--- config.mk ---
export PLATFORM = asap7
export DESIGN_NAME = branch_prediction_controller
export DESIGN_NICKNAME = d
export VERILOG_FILES = /design/src/rtl/lc3b_types.sv /design/src/rtl/branch_tracking_queue.sv /design/src/rtl/branch_prediction_controller.sv
export SDC_FILE = /design/constraint.sdc
export NUM_CORES = 1
export LEC_CHECK = 0
export BUFFER_PORTS_ARGS = -buffer_cell BUFx4_ASAP7_75t_R
export CAP_MARGIN = 20
export CORE_AREA = 1 1 15.7 19.6
export CORNER = BC
export DETAILED_ROUTE_END_ITERATION = 10
export DIE_AREA = 0 0 16.7 20.6
export PLACE_DENSITY = 0.65
export REMOVE_ABC_BUFFERS = 1
export SLEW_MARGIN = 20
export SYNTH_ARGS = -nofsm -noshare
export SYNTH_HDL_FRONTEND = slang
export SYNTH_SLANG_ARGS = --single-unit
--- constraint.sdc ---
# times in ps, capacitances in fF
create_clock -name clk -period 640 [get_ports clk]
set_clock_uncertainty 5 [all_clocks]
set_input_delay 64 -clock clk [delete_from_list [all_inputs] [get_ports clk]]
set_output_delay 64 -clock clk [all_outputs]
set_load 0.5 [all_outputs]
--- src/rtl/lc3b_types.sv ---
// Shared types for the LC-3b branch prediction path.
package lc3b_types;

  typedef logic [15:0] lc3b_word;

  typedef struct packed {
    lc3b_word pc;
    logic     pred;
  } lc3b_bq_entry;

  typedef enum logic {
    BPC_TRACK   = 1'b0,
    BPC_RECOVER = 1'b1
  } bpc_state_t;

  function automatic logic [15:0] sat_inc16(input logic [15:0] v);
    return (v == 16'hFFFF) ? v : v + 16'd1;
  endfunction

endpackage

--- src/rtl/branch_tracking_queue.sv ---
// In-order circular queue of in-flight branches {pc, pred}.
// Latency: head visible combinationally; push/pop/clear take effect on the next edge.
// Backpressure: push ignored when full, pop ignored when empty, clear overrides both.
module branch_tracking_queue
  import lc3b_types::*;
#(
  parameter int DEPTH = 4
) (
  input  logic                     clk,
  input  logic                     rst,
  input  logic                     push,
  input  lc3b_bq_entry             push_dat,
  input  logic                     pop,
  input  logic                     clear,
  output lc3b_bq_entry             head_dat,
  output logic                     full,
  output logic                     empty,
  output logic [$clog2(DEPTH):0]   count
);

  localparam int AW = $clog2(DEPTH);

  lc3b_bq_entry  mem [DEPTH];
  logic [AW-1:0] head;
  logic [AW-1:0] tail;
  logic          do_push;
  logic          do_pop;

  assign full     = (count == (AW+1)'(DEPTH));
  assign empty    = (count == '0);
  assign do_push  = push && !full;
  assign do_pop   = pop && !empty;
  assign head_dat = mem[head];

  always_ff @(posedge clk or posedge rst) begin
    if (rst) begin
      head  <= '0;
      tail  <= '0;
      count <= '0;
    end else if (clear) begin
      head  <= '0;
      tail  <= '0;
      count <= '0;
    end else begin
      if (do_push) tail <= tail + 1'b1;
      if (do_pop)  head <= head + 1'b1;
      case ({do_push, do_pop})
        2'b10:   count <= count + 1'b1;
        2'b01:   count <= count - 1'b1;
        default: count <= count;
      endcase
    end
  end

  // Storage needs no reset: entries are only read while the queue is non-empty.
  always_ff @(posedge clk) begin
    if (do_push && !clear) mem[tail] <= push_dat;
  end

endmodule

--- src/rtl/branch_prediction_controller.sv ---
// Tracks branches fetch->writeback and issues predictor update/mispredict strobes.
// Latency: lookup_pc/fetch_stall combinational; resolve to strobes is 1 cycle.
// Backpressure: fetch_stall while the queue is full or during post-mispredict recovery.
module branch_prediction_controller
  import lc3b_types::*;
#(
  parameter int DEPTH          = 4,
  parameter int RECOVER_CYCLES = 2
) (
  input  logic        clk,
  input  logic        rst,
  input  logic        fetch_is_branch,
  input  lc3b_word    fetch_pc,
  input  logic        predict_taken,
  output lc3b_word    lookup_pc,
  output logic        fetch_stall,
  input  logic        wb_branch_valid,
  input  logic        wb_take_jump,
  output logic        update_branch_history,
  output lc3b_word    resolved_pc,
  output logic        resolved_taken,
  output logic        mispredict,
  output logic        protocol_error,
  output logic [15:0] branch_count,
  output logic [15:0] mispredict_count
);

  localparam int CW = $clog2(DEPTH) + 1;
  localparam int RW = $clog2(RECOVER_CYCLES) + 1;

  bpc_state_t    state;
  logic [RW-1:0] rec_cnt;

  lc3b_bq_entry  push_dat;
  lc3b_bq_entry  head_dat;
  logic          q_full;
  logic          q_empty;
  logic [CW-1:0] q_count;

  logic push_ok;
  logic pop_ok;
  logic mis_now;

  assign lookup_pc   = fetch_pc;
  assign fetch_stall = q_full || (state == BPC_RECOVER);
  assign push_ok     = fetch_is_branch && !fetch_stall;
  assign pop_ok      = wb_branch_valid && (q_count != '0);
  assign mis_now     = pop_ok && (wb_take_jump != head_dat.pred);
  assign push_dat    = '{pc: fetch_pc, pred: predict_taken};

  // A mispredict flushes everything younger, including a same-cycle push.
  branch_tracking_queue #(
    .DEPTH(DEPTH)
  ) u_queue (
    .clk      (clk),
    .rst      (rst),
    .push     (push_ok && !mis_now),
    .push_dat (push_dat),
    .pop      (pop_ok),
    .clear    (mis_now),
    .head_dat (head_dat),
    .full     (q_full),
    .empty    (q_empty),
    .count    (q_count)
  );

  always_ff @(posedge clk or posedge rst) begin
    if (rst) begin
      state                 <= BPC_TRACK;
      rec_cnt               <= '0;
      update_branch_history <= 1'b0;
      resolved_pc           <= '0;
      resolved_taken        <= 1'b0;
      mispredict            <= 1'b0;
      protocol_error        <= 1'b0;
      branch_count          <= '0;
      mispredict_count      <= '0;
    end else begin
      update_branch_history <= pop_ok;
      mispredict            <= mis_now;
      if (pop_ok) begin
        resolved_pc    <= head_dat.pc;
        resolved_taken <= wb_take_jump;
        branch_count   <= sat_inc16(branch_count);
      end
      if (mis_now) mispredict_count <= sat_inc16(mispredict_count);
      if (wb_branch_valid && q_empty) protocol_error <= 1'b1;

      case (state)
        BPC_TRACK: begin
          if (mis_now) begin
            state   <= BPC_RECOVER;
            rec_cnt <= RW'(RECOVER_CYCLES - 1);
          end
        end
        BPC_RECOVER: begin
          if (rec_cnt == '0) state <= BPC_TRACK;
          else               rec_cnt <= rec_cnt - 1'b1;
        end
        default: state <= BPC_TRACK;
      endcase
    end
  end

endmodule

* Yosys cells after proc, flatten, opt, wreduce, memory -nomap -nowiden
Memories as Yosys holds them, arrays and structs flattened.
Cells that the tools add are included.
W data, S select, Z words.
** Storage, ports and cells
- Bits of input ports :: 22
- Memories :: 1
- Word-level logic and storage cells :: 67
- Memory bits (writable) :: 68
- Output and inout bits :: 69
- Flip-flop bits (word level) :: 62
** Memories
- u_queue.mem :: depth 4, bits a word 17, read ports 1, clocked after Yosys merged registers in 0, write ports 1, line branch_tracking_queue.sv:23 : lc3b_bq_entry mem [DEPTH];
** Cells by class
- Equal/unequal tests :: 8
- Reductions and logical operators :: 22
- Bitwise logic cells :: 3
- Mux-type cells :: 14
- Add/sub/neg operators :: 7
** Operators by type and width (count)
- $add A16 B1 Y16 const B :: 2
- $eq A16 B16 Y1 const B :: 2
- $mux W2 :: 6
- $logic_and A1 B1 Y1 :: 8
- $pmux W3 S2 :: 1
- $reduce_and A2 Y1 :: 3
- $reduce_bool A3 Y1 :: 2
- $add A2 B1 Y2 const B :: 2
- $logic_not A1 Y1 :: 4
- $mux W1 :: 4
- $ne A2 B2 Y1 const B :: 2
- $pmux W2 S2 :: 1
- $reduce_bool A2 Y1 :: 2
- $add A3 B1 Y3 const B :: 1
- $eq A3 B3 Y1 const B :: 1
- $logic_not A3 Y1 :: 1
- $mux W3 :: 1
- $not A1 Y1 :: 3
- $sub A3 B1 Y3 const B :: 1
- $eq A2 B1 Y1 const B :: 1
- $eq A2 B2 Y1 const B :: 1
- $logic_not A2 Y1 :: 1
- $pmux W1 S2 :: 1
- $sub A2 B1 Y2 const B :: 1
- other kinds (2) :: 2

* Logic depth before layout (Yosys ltp)
Gate-level depths: netlist of run 1.
- Depth in word-level cells :: 9
- Depth in mapped cells :: 10
- Depth with buffers taken out :: 7

* Cells and area by module
From an unflattened synthesis of run 1, not the netlist that was laid out.
** Second synthesis, totals
- Cells, all modules :: 718
- Area, all modules :: 94.901 um^2
** Modules (own cells, without submodules)
- branch_tracking_queue :: area an instance 53.946 um^2, cells each 443, times used 1, sequential area each 22.482 um^2
- branch_prediction_controller :: area an instance 40.955 um^2, cells each 275, times used 1, sequential area each 20.849 um^2

* Worst setup path before layout of run 1
OpenSTA, ideal clock, no wires.
- Kind :: input to register
- From :: input port wb_take_jump
- To :: memory u_queue.mem[3][10] in the netlist's numbering
- Buffers on the path :: 2
- Required time :: 620.0 ps
- Path slack :: 410.1 ps
- Arrival :: 209.8 ps
- Library setup time :: 15.0 ps
- Stages :: 9
- Path through :: INVx1 -> OA211x2 -> NOR3x1 -> AO211x2 -> INVx3 -> BUFx12f -> NOR2x2 -> BUFx6f -> OA21x2
** Between the ends
- Cells in the longest elaborated chain, start to end :: 8
** RTL lines
- from (decl) :: line branch_prediction_controller.sv:18 : input logic wb_take_jump,
- $ne A1 B1 Y1 * :: line branch_prediction_controller.sv:48 : assign mis_now = pop_ok && (wb_take_jump != head_dat.pred);
- $logic_and A1 B1 Y1 * :: line branch_prediction_controller.sv:48
- $logic_not A1 Y1 * :: line branch_tracking_queue.sv:57, branch_prediction_controller.sv:57
- $logic_and A1 B1 Y1 :: line branch_prediction_controller.sv:57 : .push (push_ok && !mis_now),
- $logic_and A1 B1 Y1 :: line branch_tracking_queue.sv:31 : assign do_push = push && !full;
- $logic_and A1 B1 Y1 * :: line branch_tracking_queue.sv:57 : if (do_push && !clear) mem[tail] <= push_dat;
- $mux W1 * :: line branch_tracking_queue.sv:57
- $mux W1 (not written as such) * :: line branch_tracking_queue.sv:57
- to (decl) :: line branch_tracking_queue.sv:23
Every way passes the cells marked *; elsewhere a longest branch is shown, timed or not.

* Worst setup path after layout of run 1
- From :: register u_queue.head[1]
- To :: memory u_queue.mem[2][3] in the netlist's numbering
** Between the ends
- Cells in the longest elaborated chain, start to end :: 9
** RTL lines
- from (decl) :: line branch_tracking_queue.sv:24 : logic [AW-1:0] head;
- from (signal assigned) :: line branch_tracking_queue.sv:46 : if (do_pop) head <= head + 1'b1;
- $mem_v2 Z4 W17 *
- $ne A1 B1 Y1 * :: line branch_prediction_controller.sv:48
- $logic_and A1 B1 Y1 * :: line branch_prediction_controller.sv:48
- $logic_not A1 Y1 * :: line branch_tracking_queue.sv:57, branch_prediction_controller.sv:57
- $logic_and A1 B1 Y1 :: line branch_prediction_controller.sv:57
- $logic_and A1 B1 Y1 :: line branch_tracking_queue.sv:31
- $logic_and A1 B1 Y1 * :: line branch_tracking_queue.sv:57
- $mux W1 * :: line branch_tracking_queue.sv:57
- $mux W1 (not written as such) * :: line branch_tracking_queue.sv:57
Marks and branches as above.

==> results of run 1 <==
## cells by family (layout without fill, tap and decap cells)
group           after synthesis  after routing  synth area share
other cells                   1             62          0.000471
flops                       130            130             0.467
buf+inv                     196            267             0.123
xor+xnor                     26             26            0.0452
simple gates                194            194             0.190
compound gates              150            150             0.174
## sequential cells by signal, summed over array words and instances, names as in the netlist
register / cells
u_queue.head: 2
state: 1
u_queue.tail: 2
mispredict: 1
update_branch_history: 1
protocol_error: 1
mispredict_count: 16
resolved_taken: 1
branch_count: 16
resolved_pc: 16
u_queue.count: 3
rec_cnt: 2
u_queue.mem: 68
## worst max path at each step
stage	cells past startpoint	from	slack, ps	end
4_1_cts	6	u_queue.head[1]	252	u_queue.mem[0][1]
3_5_place_dp	6	u_queue.head[1]	247	u_queue.mem[0][14]
2_1_floorplan	7	u_queue.head[0]	189	mispredict_count[12]
3_3_place_gp	6	u_queue.head[1]	253	u_queue.mem[0][8]
6_report	6	u_queue.head[1]	262	u_queue.mem[2][3]
5_1_grt	6	u_queue.head[1]	264	u_queue.mem[2][3]
## power groups by stage
stage                     logic (W)  clock network (W)  registers [W]
final                      0.000686           0.000317       0.000621
after global routing       0.000722           0.000331       0.000631
after CTS                  0.000685           0.000321       0.000622
after detailed placement   0.000683                  0       0.000630
after global placement     0.000677                  0       0.000629
after floorplan            0.000522                  0       0.000644
## Yosys cell counts, types with 3 or more instances
cell type    number  share of area
NOR2x1            6         0.0057
XNOR2x2          24          0.041
BUFx6f            6         0.0094
AND2x2            6         0.0057
BUFx2            35          0.027
NOR2x2            4         0.0063
OR5x1             3         0.0038
OA211x2          37          0.047
AO21x1            6         0.0057
OR3x1           104          0.098
DFFASRHQNx1      62           0.25
BUFx4f            6         0.0075
NAND2x1          39          0.037
AOI21x1           5         0.0063
OR2x2             7         0.0066
OAI21x1           6         0.0075
OA21x2           92           0.10
OR4x1             8         0.0088
DFFHQNx1         68           0.21
AND4x1            5         0.0055
AND3x1            9         0.0085
BUFx3             6         0.0057
INVx1           139          0.066
## critical path, delay by kind of cell (launching register included)
kind                   cells  cell delay [ps]
and+or+nand+nor            1               36
buffers and inverters      3              129
DFF                        1               76
AOI/OAI and AO/OA          2               83
## routing by layer
metal | track usage | wire length, µm | vias up
M2 | 0.146 | 734 | 3416
M4 | 0.0195 | 120 | 60
M6 | 0 | 0 | 0
M7 | 0 | 0 | -
M5 | 0.0190 | 46 | 0
M1 | - | - | 2425
M3 | 0.129 | 888 | 246
## through the flow
step	total power, W	instance area (µm²)	setup slack (ps)
after floorplan	0.00117	90.3	189
after global placement	0.00131	104	253
after detailed placement	0.00131	104	247
after CTS	0.00163	109	252
after global routing	0.00168	109	264
final	0.00162	109	262
## final cells by class
cell class / instances / area [µm²]
clock inverters: 4 / 0.292
multi-input cells: 370 / 38.0
fillers: 1336 / 160
repair buffers: 94 / 9.77
tie cells: 62 / 2.71
clock buffers: 28 / 4.61
well taps: 136 / 3.97
flip-flops and latches: 130 / 43.3
inverters: 141 / 6.23
==> impl_metrics.toml, run 1 <==
[worst_setup_path]
critical_path_required_ps = 686
critical_path_class = "reg2reg"
worstPathArrival_ps = 424
endpoint_kind = "register"
setup.worst_path.start_class = "register"
timing.rr.start = "u_queue.head[1]"
slowest_delay_ps = 76
ff2ff_path_depth = 6
crit_path_top_delay_cell = "DFFASRHQNx1"
r2r-end = "u_queue.mem[2][3]"
ff2ff_setup_slack_ps = 262
crit_path_cell_trace = "INVx1, AO211x2, INVx3, BUFx16f, NOR2x2, OA21x2"
crit_fanout = 55

[routing]
drtPass1Iterations = 3
ant_nets = 0
routed_wl_um = 1790
route.detailed.drc = 0
via_count = 6147
drt_iter0_drc = 158
viasPerCell = 6.37
wl_per_cell_um = 1.85

[power]
power.switching_w = 0.000511
power_frac_comb = 0.423
powerDensity_mw_per_mm2 = 14900
clock_power_share = 0.195
seqPwrFrac = 0.383
p_int_w = 0.00111
power.leakage_nw = 61.8
ir_drop_uv = 3060
swShare = 0.314

[place]
dpl.cell_count = 932
port_buffers = 90
dp_hpwl_um = 1190
place.gp.congestion = 0.537

[clock_tree]
ctsHoldBuffers = 0
cts_made_buffers = 17
cts.sink_count = 130
clkTransAtPathRegs_ps = 13
cts.root.buffer_cell = "BUFx4"
ctsLongestPathBuffers = 2
ctsResizeCount = 0
postCtsSetupBuffers = 0
clk_latency_ps = 62
cts_tree = "done"
h-tree-depth = 4

[synth]
synth_sequential_area_ratio = 0.467
yosysUniqueCellTypes = 35
ys_seq_elements = 130
ys_async_sr_fraction = 0.477
syn_area_per_cell_um2 = 0.133
yosys_warnings = 1
netlist_instances = 697
synthesis.area_um2 = 92.8
synth_ff_type = "DFFHQNx1"

[worst_hold_path]
hold_class = "in2reg"
holdPathStages = 2
min_from = "wb_take_jump"
min_to = "resolved_taken"

[global_routing]
grt_use_total = 0.0644
grt_max_degree = 84
globalRouteOverflowTotal = 0
grt_pass1_vias = 5839
grt_first_pass_wirelength_um = 2870

[sta]
fin_crit_sh = 0.590
worst_pin_slew_ps = 205
final-hold-violation-count = 0
max_freq_mhz = 2650
slew_violations = 0
setup_viol = 0
period_minus_slack_ps = 378
whs_ps = 18.0
grt_setup_unrepaired = "false"
max_slew_margin = 0.361
setup_tns_ps = 0

[die]
die_area_um2 = 344
dieWidth_um = 16.7
initial_core_util = 0.345
core_um2 = 269
die_y_um = 20.6
top_level_ports = 91
num_rows = 68

[finish]
final_cell_mix = "138 x INVx1, 104 x OR3x1, 92 x OA21x2"
antenna_cells = 0
instances_no_fill = 965
final_common_cell = "INVx1"
fin_util = 0.405
synthToLayoutAreaGrowth_pct = 17.4
drive_gt1_frac = 0.363
fin_nets = 838

[status]
outcome = "finished, final reports clean"

[flow_run]
drv_cap = 0
No activity file was read; power rests on OpenSTA's default activity.
==> run 2: changes to the inputs <==
Clock period 640 ps to 380 ps, I/O delays scaled along.
==> run 2 against run 1 <==
  * Setup slack worse by 190 ps
  * First-iteration DRC count down 35%
  * Utilization up 0.56 points
  * Final cell count up 0.62%
  * Critical path depth up 1
  * Global-route usage up 0.10 points
  * Fmax up 22%
  * Worst hold slack worse by 13 ps
  * Die area unchanged
  * Largest power group unchanged
  * Highest routed layer unchanged
==> impl_metrics.toml, run 2 (synthesis gave the netlist of run 1 again) <==
[worst_setup_path]
ff2ff_setup_slack_ps = 70
cp-startpoint = "u_queue.head[1]"
setup.worst_path.start_class = "register"
slowest_delay_ps = 49
worstSetupPathDepth = 7
crit_fanout = 38
crit_path_cell_trace = "BUFx3, INVx1, AO211x2, INVx3, BUFx3, OR3x1, OAI21x1"
crit_path_frequent_cell = "BUFx3"
path_delay_family = "buffers and inverters"
timing.rr.start = "u_queue.head[1]"
critical_path_class = "reg2reg"
worstPathArrival_ps = 351
critical_path_required_ps = 421
r2r-end = "u_queue.head[0]"
crit_path_top_delay_cell = "AO211x2"
cp_num_buf_inv = 4
endpoint_kind = "register"
ff2ff_path_depth = 7
cp-endpoint = "u_queue.head[0]"

[routing]
drtPass1Iterations = 3
wl_per_cell_um = 1.89
routed_wl_um = 1840
viasPerCell = 6.51
routed-wl-m3_um = 923
drt_iter0_drc = 103
route.detailed.drc = 0
ant_nets = 0
via_count = 6323
wl_m4_um = 125
wl_m2_um = 746

[sta]
setup_viol = 0
fin_crit_sh = 0.816
final-hold-violation-count = 0
setup_tns_ps = 0
worst_pin_slew_ps = 209
period_minus_slack_ps = 310
grt_setup_unrepaired = "false"
max_slew_margin = 0.347
setup_slack_ps = 69.9
whs_ps = 5.13
slew_violations = 0
max_freq_mhz = 3220

[place]
dpl.cell_count = 937
post-place-ws_ps = 80.9
port_buffers = 90
place.gp.congestion = 0.534
dp_hpwl_um = 1200

[clock_tree]
postCtsSetupBuffers = 0
cts_made_buffers = 17
clk_latency_ps = 63
cts_tree = "done"
cts.root.buffer_cell = "BUFx4"
ctsLongestPathBuffers = 2
h-tree-depth = 4
clkTransAtPathRegs_ps = 11
cts.sink_count = 130
ctsResizeCount = 0

[global_routing]
grt_max_degree = 67
globalRouteOverflowTotal = 0
grt_use_total = 0.0655
grt_first_pass_wirelength_um = 2900
grt_pass1_vias = 5844

[finish]
final_common_cell = "INVx1"
largest_register_ffs = 68
synthToLayoutAreaGrowth_pct = 19.0
drive_gt1_frac = 0.368
regMostFlops = "u_queue.mem"
final_cell_mix = "138 x INVx1, 104 x OR3x1, 92 x OA21x2"
antenna_cells = 0
fin_nets = 844
instances_no_fill = 971

[die]
top_level_ports = 91
die_area_um2 = 344
dieWidth_um = 16.7
initial_core_util = 0.345
die_y_um = 20.6
num_rows = 68
core_um2 = 269

[power]
power.leakage_nw = 63.4
power.switching_w = 0.000876
swShare = 0.306
seqPwrFrac = 0.364
ir_drop_uv = 5860
p_int_w = 0.00198
power_frac_comb = 0.407
power_w = 0.00286
powerDensity_mw_per_mm2 = 25900
clock_power_share = 0.228

[flow_run]
drv_cap = 0

[status]
outcome = "finished, final reports clean"

[worst_hold_path]
hold_class = "in2reg"
[run 2: cell count changes in the layout (fill, tap and decap cells not counted)]
cell,previous run,this run
BUFx12,2,3
BUFx16f,1,0
BUFx2,5,4
BUFx24,0,3
BUFx3,5,9
[run 2: layer usage]
metal / vias up / global-route usage / share of wire
M1: 2436 / - / -
M2: 3536 / 0.146 / 0.41
M3: 295 / 0.134 / 0.50
M4: 56 / 0.0200 / 0.068
M5: 0 / 0.0190 / 0.024
M6: 0 / 0 / 0
M7: - / 0 / 0
[run 2: worst min-delay path by stage]
stage	startpoint	to	slack, ps	cells after the start
3_3_place_gp	protocol_error	protocol_error	32	1
5_1_grt	wb_take_jump	resolved_taken	1	3
6_report	wb_take_jump	resolved_taken	5	3
4_1_cts	fetch_pc[7]	u_queue.mem[2][8]	3	3
3_5_place_dp	protocol_error	protocol_error	33	1
2_1_floorplan	protocol_error	protocol_error	31	1
[run 2: layout make-up]
class | instances | area, µm²
clock inverters | 4 | 0.292
multi-input cells | 370 | 38.0
tie cells | 62 | 2.71
flip-flops and latches | 130 | 43.3
fillers | 1375 | 158
clock buffers | 28 | 5.85
inverters | 141 | 6.23
well taps | 136 | 3.97
repair buffers | 100 | 10.0
[run 2: tightest hold or removal path: stages]
cell and delay [ps]:
BUFx2 11, BUFx4 18, OA21x2 16
[run 2: metrics by stage]
stage / utilization / cell area (µm²)
floorplan: - / 90.3
global placement: 0.388 / 104
finish: 0.411 / 110
detailed placement: 0.388 / 104
CTS: 0.411 / 110
global route: 0.411 / 110
[run 2: power groups by stage]
| stage | Combinational, W | Sequential, W | Clock, W |
|---|---|---|---|
| final | 0.00116 | 0.00104 | 0.000652 |
| after floorplan | 0.000878 | 0.00108 | 0 |
| after global routing | 0.00123 | 0.00105 | 0.000675 |
| after detailed placement | 0.00116 | 0.00106 | 0 |
| after CTS | 0.00117 | 0.00104 | 0.000658 |
| after global placement | 0.00116 | 0.00105 | 0 |
[run 2: what timing repair did]
item	in CTS	in global routing
endpoints found under the setup margin	0	0
hold endpoints to repair	2	0
hold buffers	2	0
==> run 3: changes to the inputs <==
Settings changed: PLACE_DENSITY 0.65 to 0.67.
Clock period 380 ps to 280 ps, I/O delays scaled along.
==> run 3 against run 2 <==
  * Global-route usage is essentially flat
  * Critical endpoint is now branch_count[8]
  * Register-to-register slack got worse by 48 ps
  * Largest cell class unchanged
  * Power increased by 37%
==> impl_metrics.toml, run 3 (synthesis gave the netlist of run 1 again) <==
[die]
num_rows = 68
dieWidth_um = 16.7
die_area_um2 = 344
initial_core_util = 0.345
die_y_um = 20.6
top_level_ports = 91
core_um2 = 269

[worst_setup_path]
crit_fanout = 27
setup.worst_path.start_class = "register"
slowest_delay_ps = 58
ff2ff_setup_slack_ps = 22
crit_path_cell_trace = "NAND3x1, NAND2x1, BUFx6f, NOR2x1, OAI21x1, OR5x1, XNOR2x2"
ff2ff_path_depth = 7
critical_path_required_ps = 322
critical_path_class = "reg2reg"
crit_path_top_delay_cell = "DFFASRHQNx1"
worstPathArrival_ps = 299
endpoint_kind = "register"

[finish]
synthToLayoutAreaGrowth_pct = 22.0
largest_register_ffs = 68
antenna_cells = 0
fillCellCount = 1356
regMostFlops = "u_queue.mem"
final_common_cell = "INVx1"
final_cell_mix = "138 x INVx1, 104 x OR3x1, 92 x OA21x2"
fin_util = 0.421
multi_input_area_um2 = 38.0
instances_no_fill = 1003
ff_latch_area_um2 = 43.3
fin_nets = 876
drive_gt1_frac = 0.391

[sta]
period_minus_slack_ps = 258
setup_viol = 0
grt_setup_unrepaired = "false"
slew_violations = 0
max_slew_margin = 0.740
max_freq_mhz = 3880
fin_crit_sh = 0.920
worst_pin_slew_ps = 83.1
final-hold-violation-count = 0

[clock_tree]
ctsHoldBuffers = 25
cts_tree = "done"
ctsResizeCount = 0
cts.root.buffer_cell = "BUFx4"
cts.sink_count = 130
ctsLongestPathBuffers = 2
clk_latency_ps = 62
h-tree-depth = 4
postCtsSetupBuffers = 0
cts_made_buffers = 17
clkTransAtPathRegs_ps = 12

[global_routing]
grt_first_pass_wirelength_um = 2900
grt_pass1_vias = 5817
globalRouteOverflowTotal = 0
grt_use_total = 0.0655
grt_max_degree = 35

[flow_run]
drv_cap = 0

[status]
outcome = "finished, final reports clean"

[routing]
wl_per_cell_um = 1.82
ant_nets = 0
drtPass1Iterations = 3
route.detailed.drc = 0
viasPerCell = 6.34
routed_wl_um = 1820
drt_iter0_drc = 129
via_count = 6355

[worst_hold_path]
hold_class = "in2async"

[power]
ir_drop_uv = 7730
power.leakage_nw = 65.6
powerDensity_mw_per_mm2 = 34500

[place]
port_buffers = 90
dpl.cell_count = 946
place.gp.congestion = 0.534
dp_hpwl_um = 1220
-- run 3: cell types whose count changed in the layout (fill, tap and decap cells not counted) --
| cell | delta |
|---|---|
| BUFx4f | +3 |
| BUFx3 | +4 |
| BUFx24 | -1 |
| BUFx2 | +21 |
| INVx3 | -1 |
| BUFx12 | +2 |
| BUFx6f | +4 |
-- run 3: final cells by class --
cell class                 count  share of cell area
tap                          136              0.0350
tie                           62              0.0240
inverter                     141              0.0550
clock buffer                  29              0.0529
sequential                   130               0.383
multi-input combinational    370               0.336
clock inverter                 3             0.00193
timing repair buffer         132               0.112
-- run 3: power breakdown --
group | internal (W) | switching [W] | total [W] | leakage, nW
clock network | 0.000599 | 0.000290 | 0.000889 | 5.84
registers | 0.00122 | 0.000194 | 0.00141 | 17.3
logic | 0.000905 | 0.000703 | 0.00161 | 42.5
total | 0.00272 | 0.00119 | 0.00391 | 65.6
-- run 3: metrics by stage --
step	setup TNS [ps]	hold WS, ps	worst slack [ps]	total power, W	area, µm²
after CTS	0	5.59	31.7	0.00393	113
after floorplan	-14658	27.9	-171	0.00266	90.3
after global routing	0	3.76	16.5	0.00405	113
final	0	4.74	22.3	0.00391	113
after detailed placement	0	34.0	30.0	0.00304	105
after global placement	0	32.5	30.9	0.00302	105
-- run 3: path summary, 6_finish.rpt --
path	from	end
max reg2reg	u_queue.count[1]	branch_count[8]
max	u_queue.count[1]	branch_count[8]
min	rst	branch_count[13]
min reg2reg	protocol_error	protocol_error
min in group clk	fetch_pc[12]	u_queue.mem[0][13]
max in group asynchronous	rst	resolved_pc[9]
-- run 3: worst max-delay path: cells and delay by family, from the launching register on --
kind            cells  cell delay (ps)
xor+xnor            1               21
buf+inv             1               21
simple gates        4              100
compound gates      1               21
flops               1               58
-- run 3: metal layers --
| layer | vias up | part of all wire | routed length (µm) | GRT usage |
|---|---|---|---|---|
| M1 | 2502 | - | - | - |
| M7 | - | 0 | 0 | 0 |
| M4 | 55 | 0.076 | 138 | 0.0226 |
| M3 | 282 | 0.50 | 905 | 0.132 |
| M2 | 3516 | 0.40 | 734 | 0.147 |
| M5 | 0 | 0.024 | 44 | 0.0176 |
| M6 | 0 | 0 | 0 | 0 |
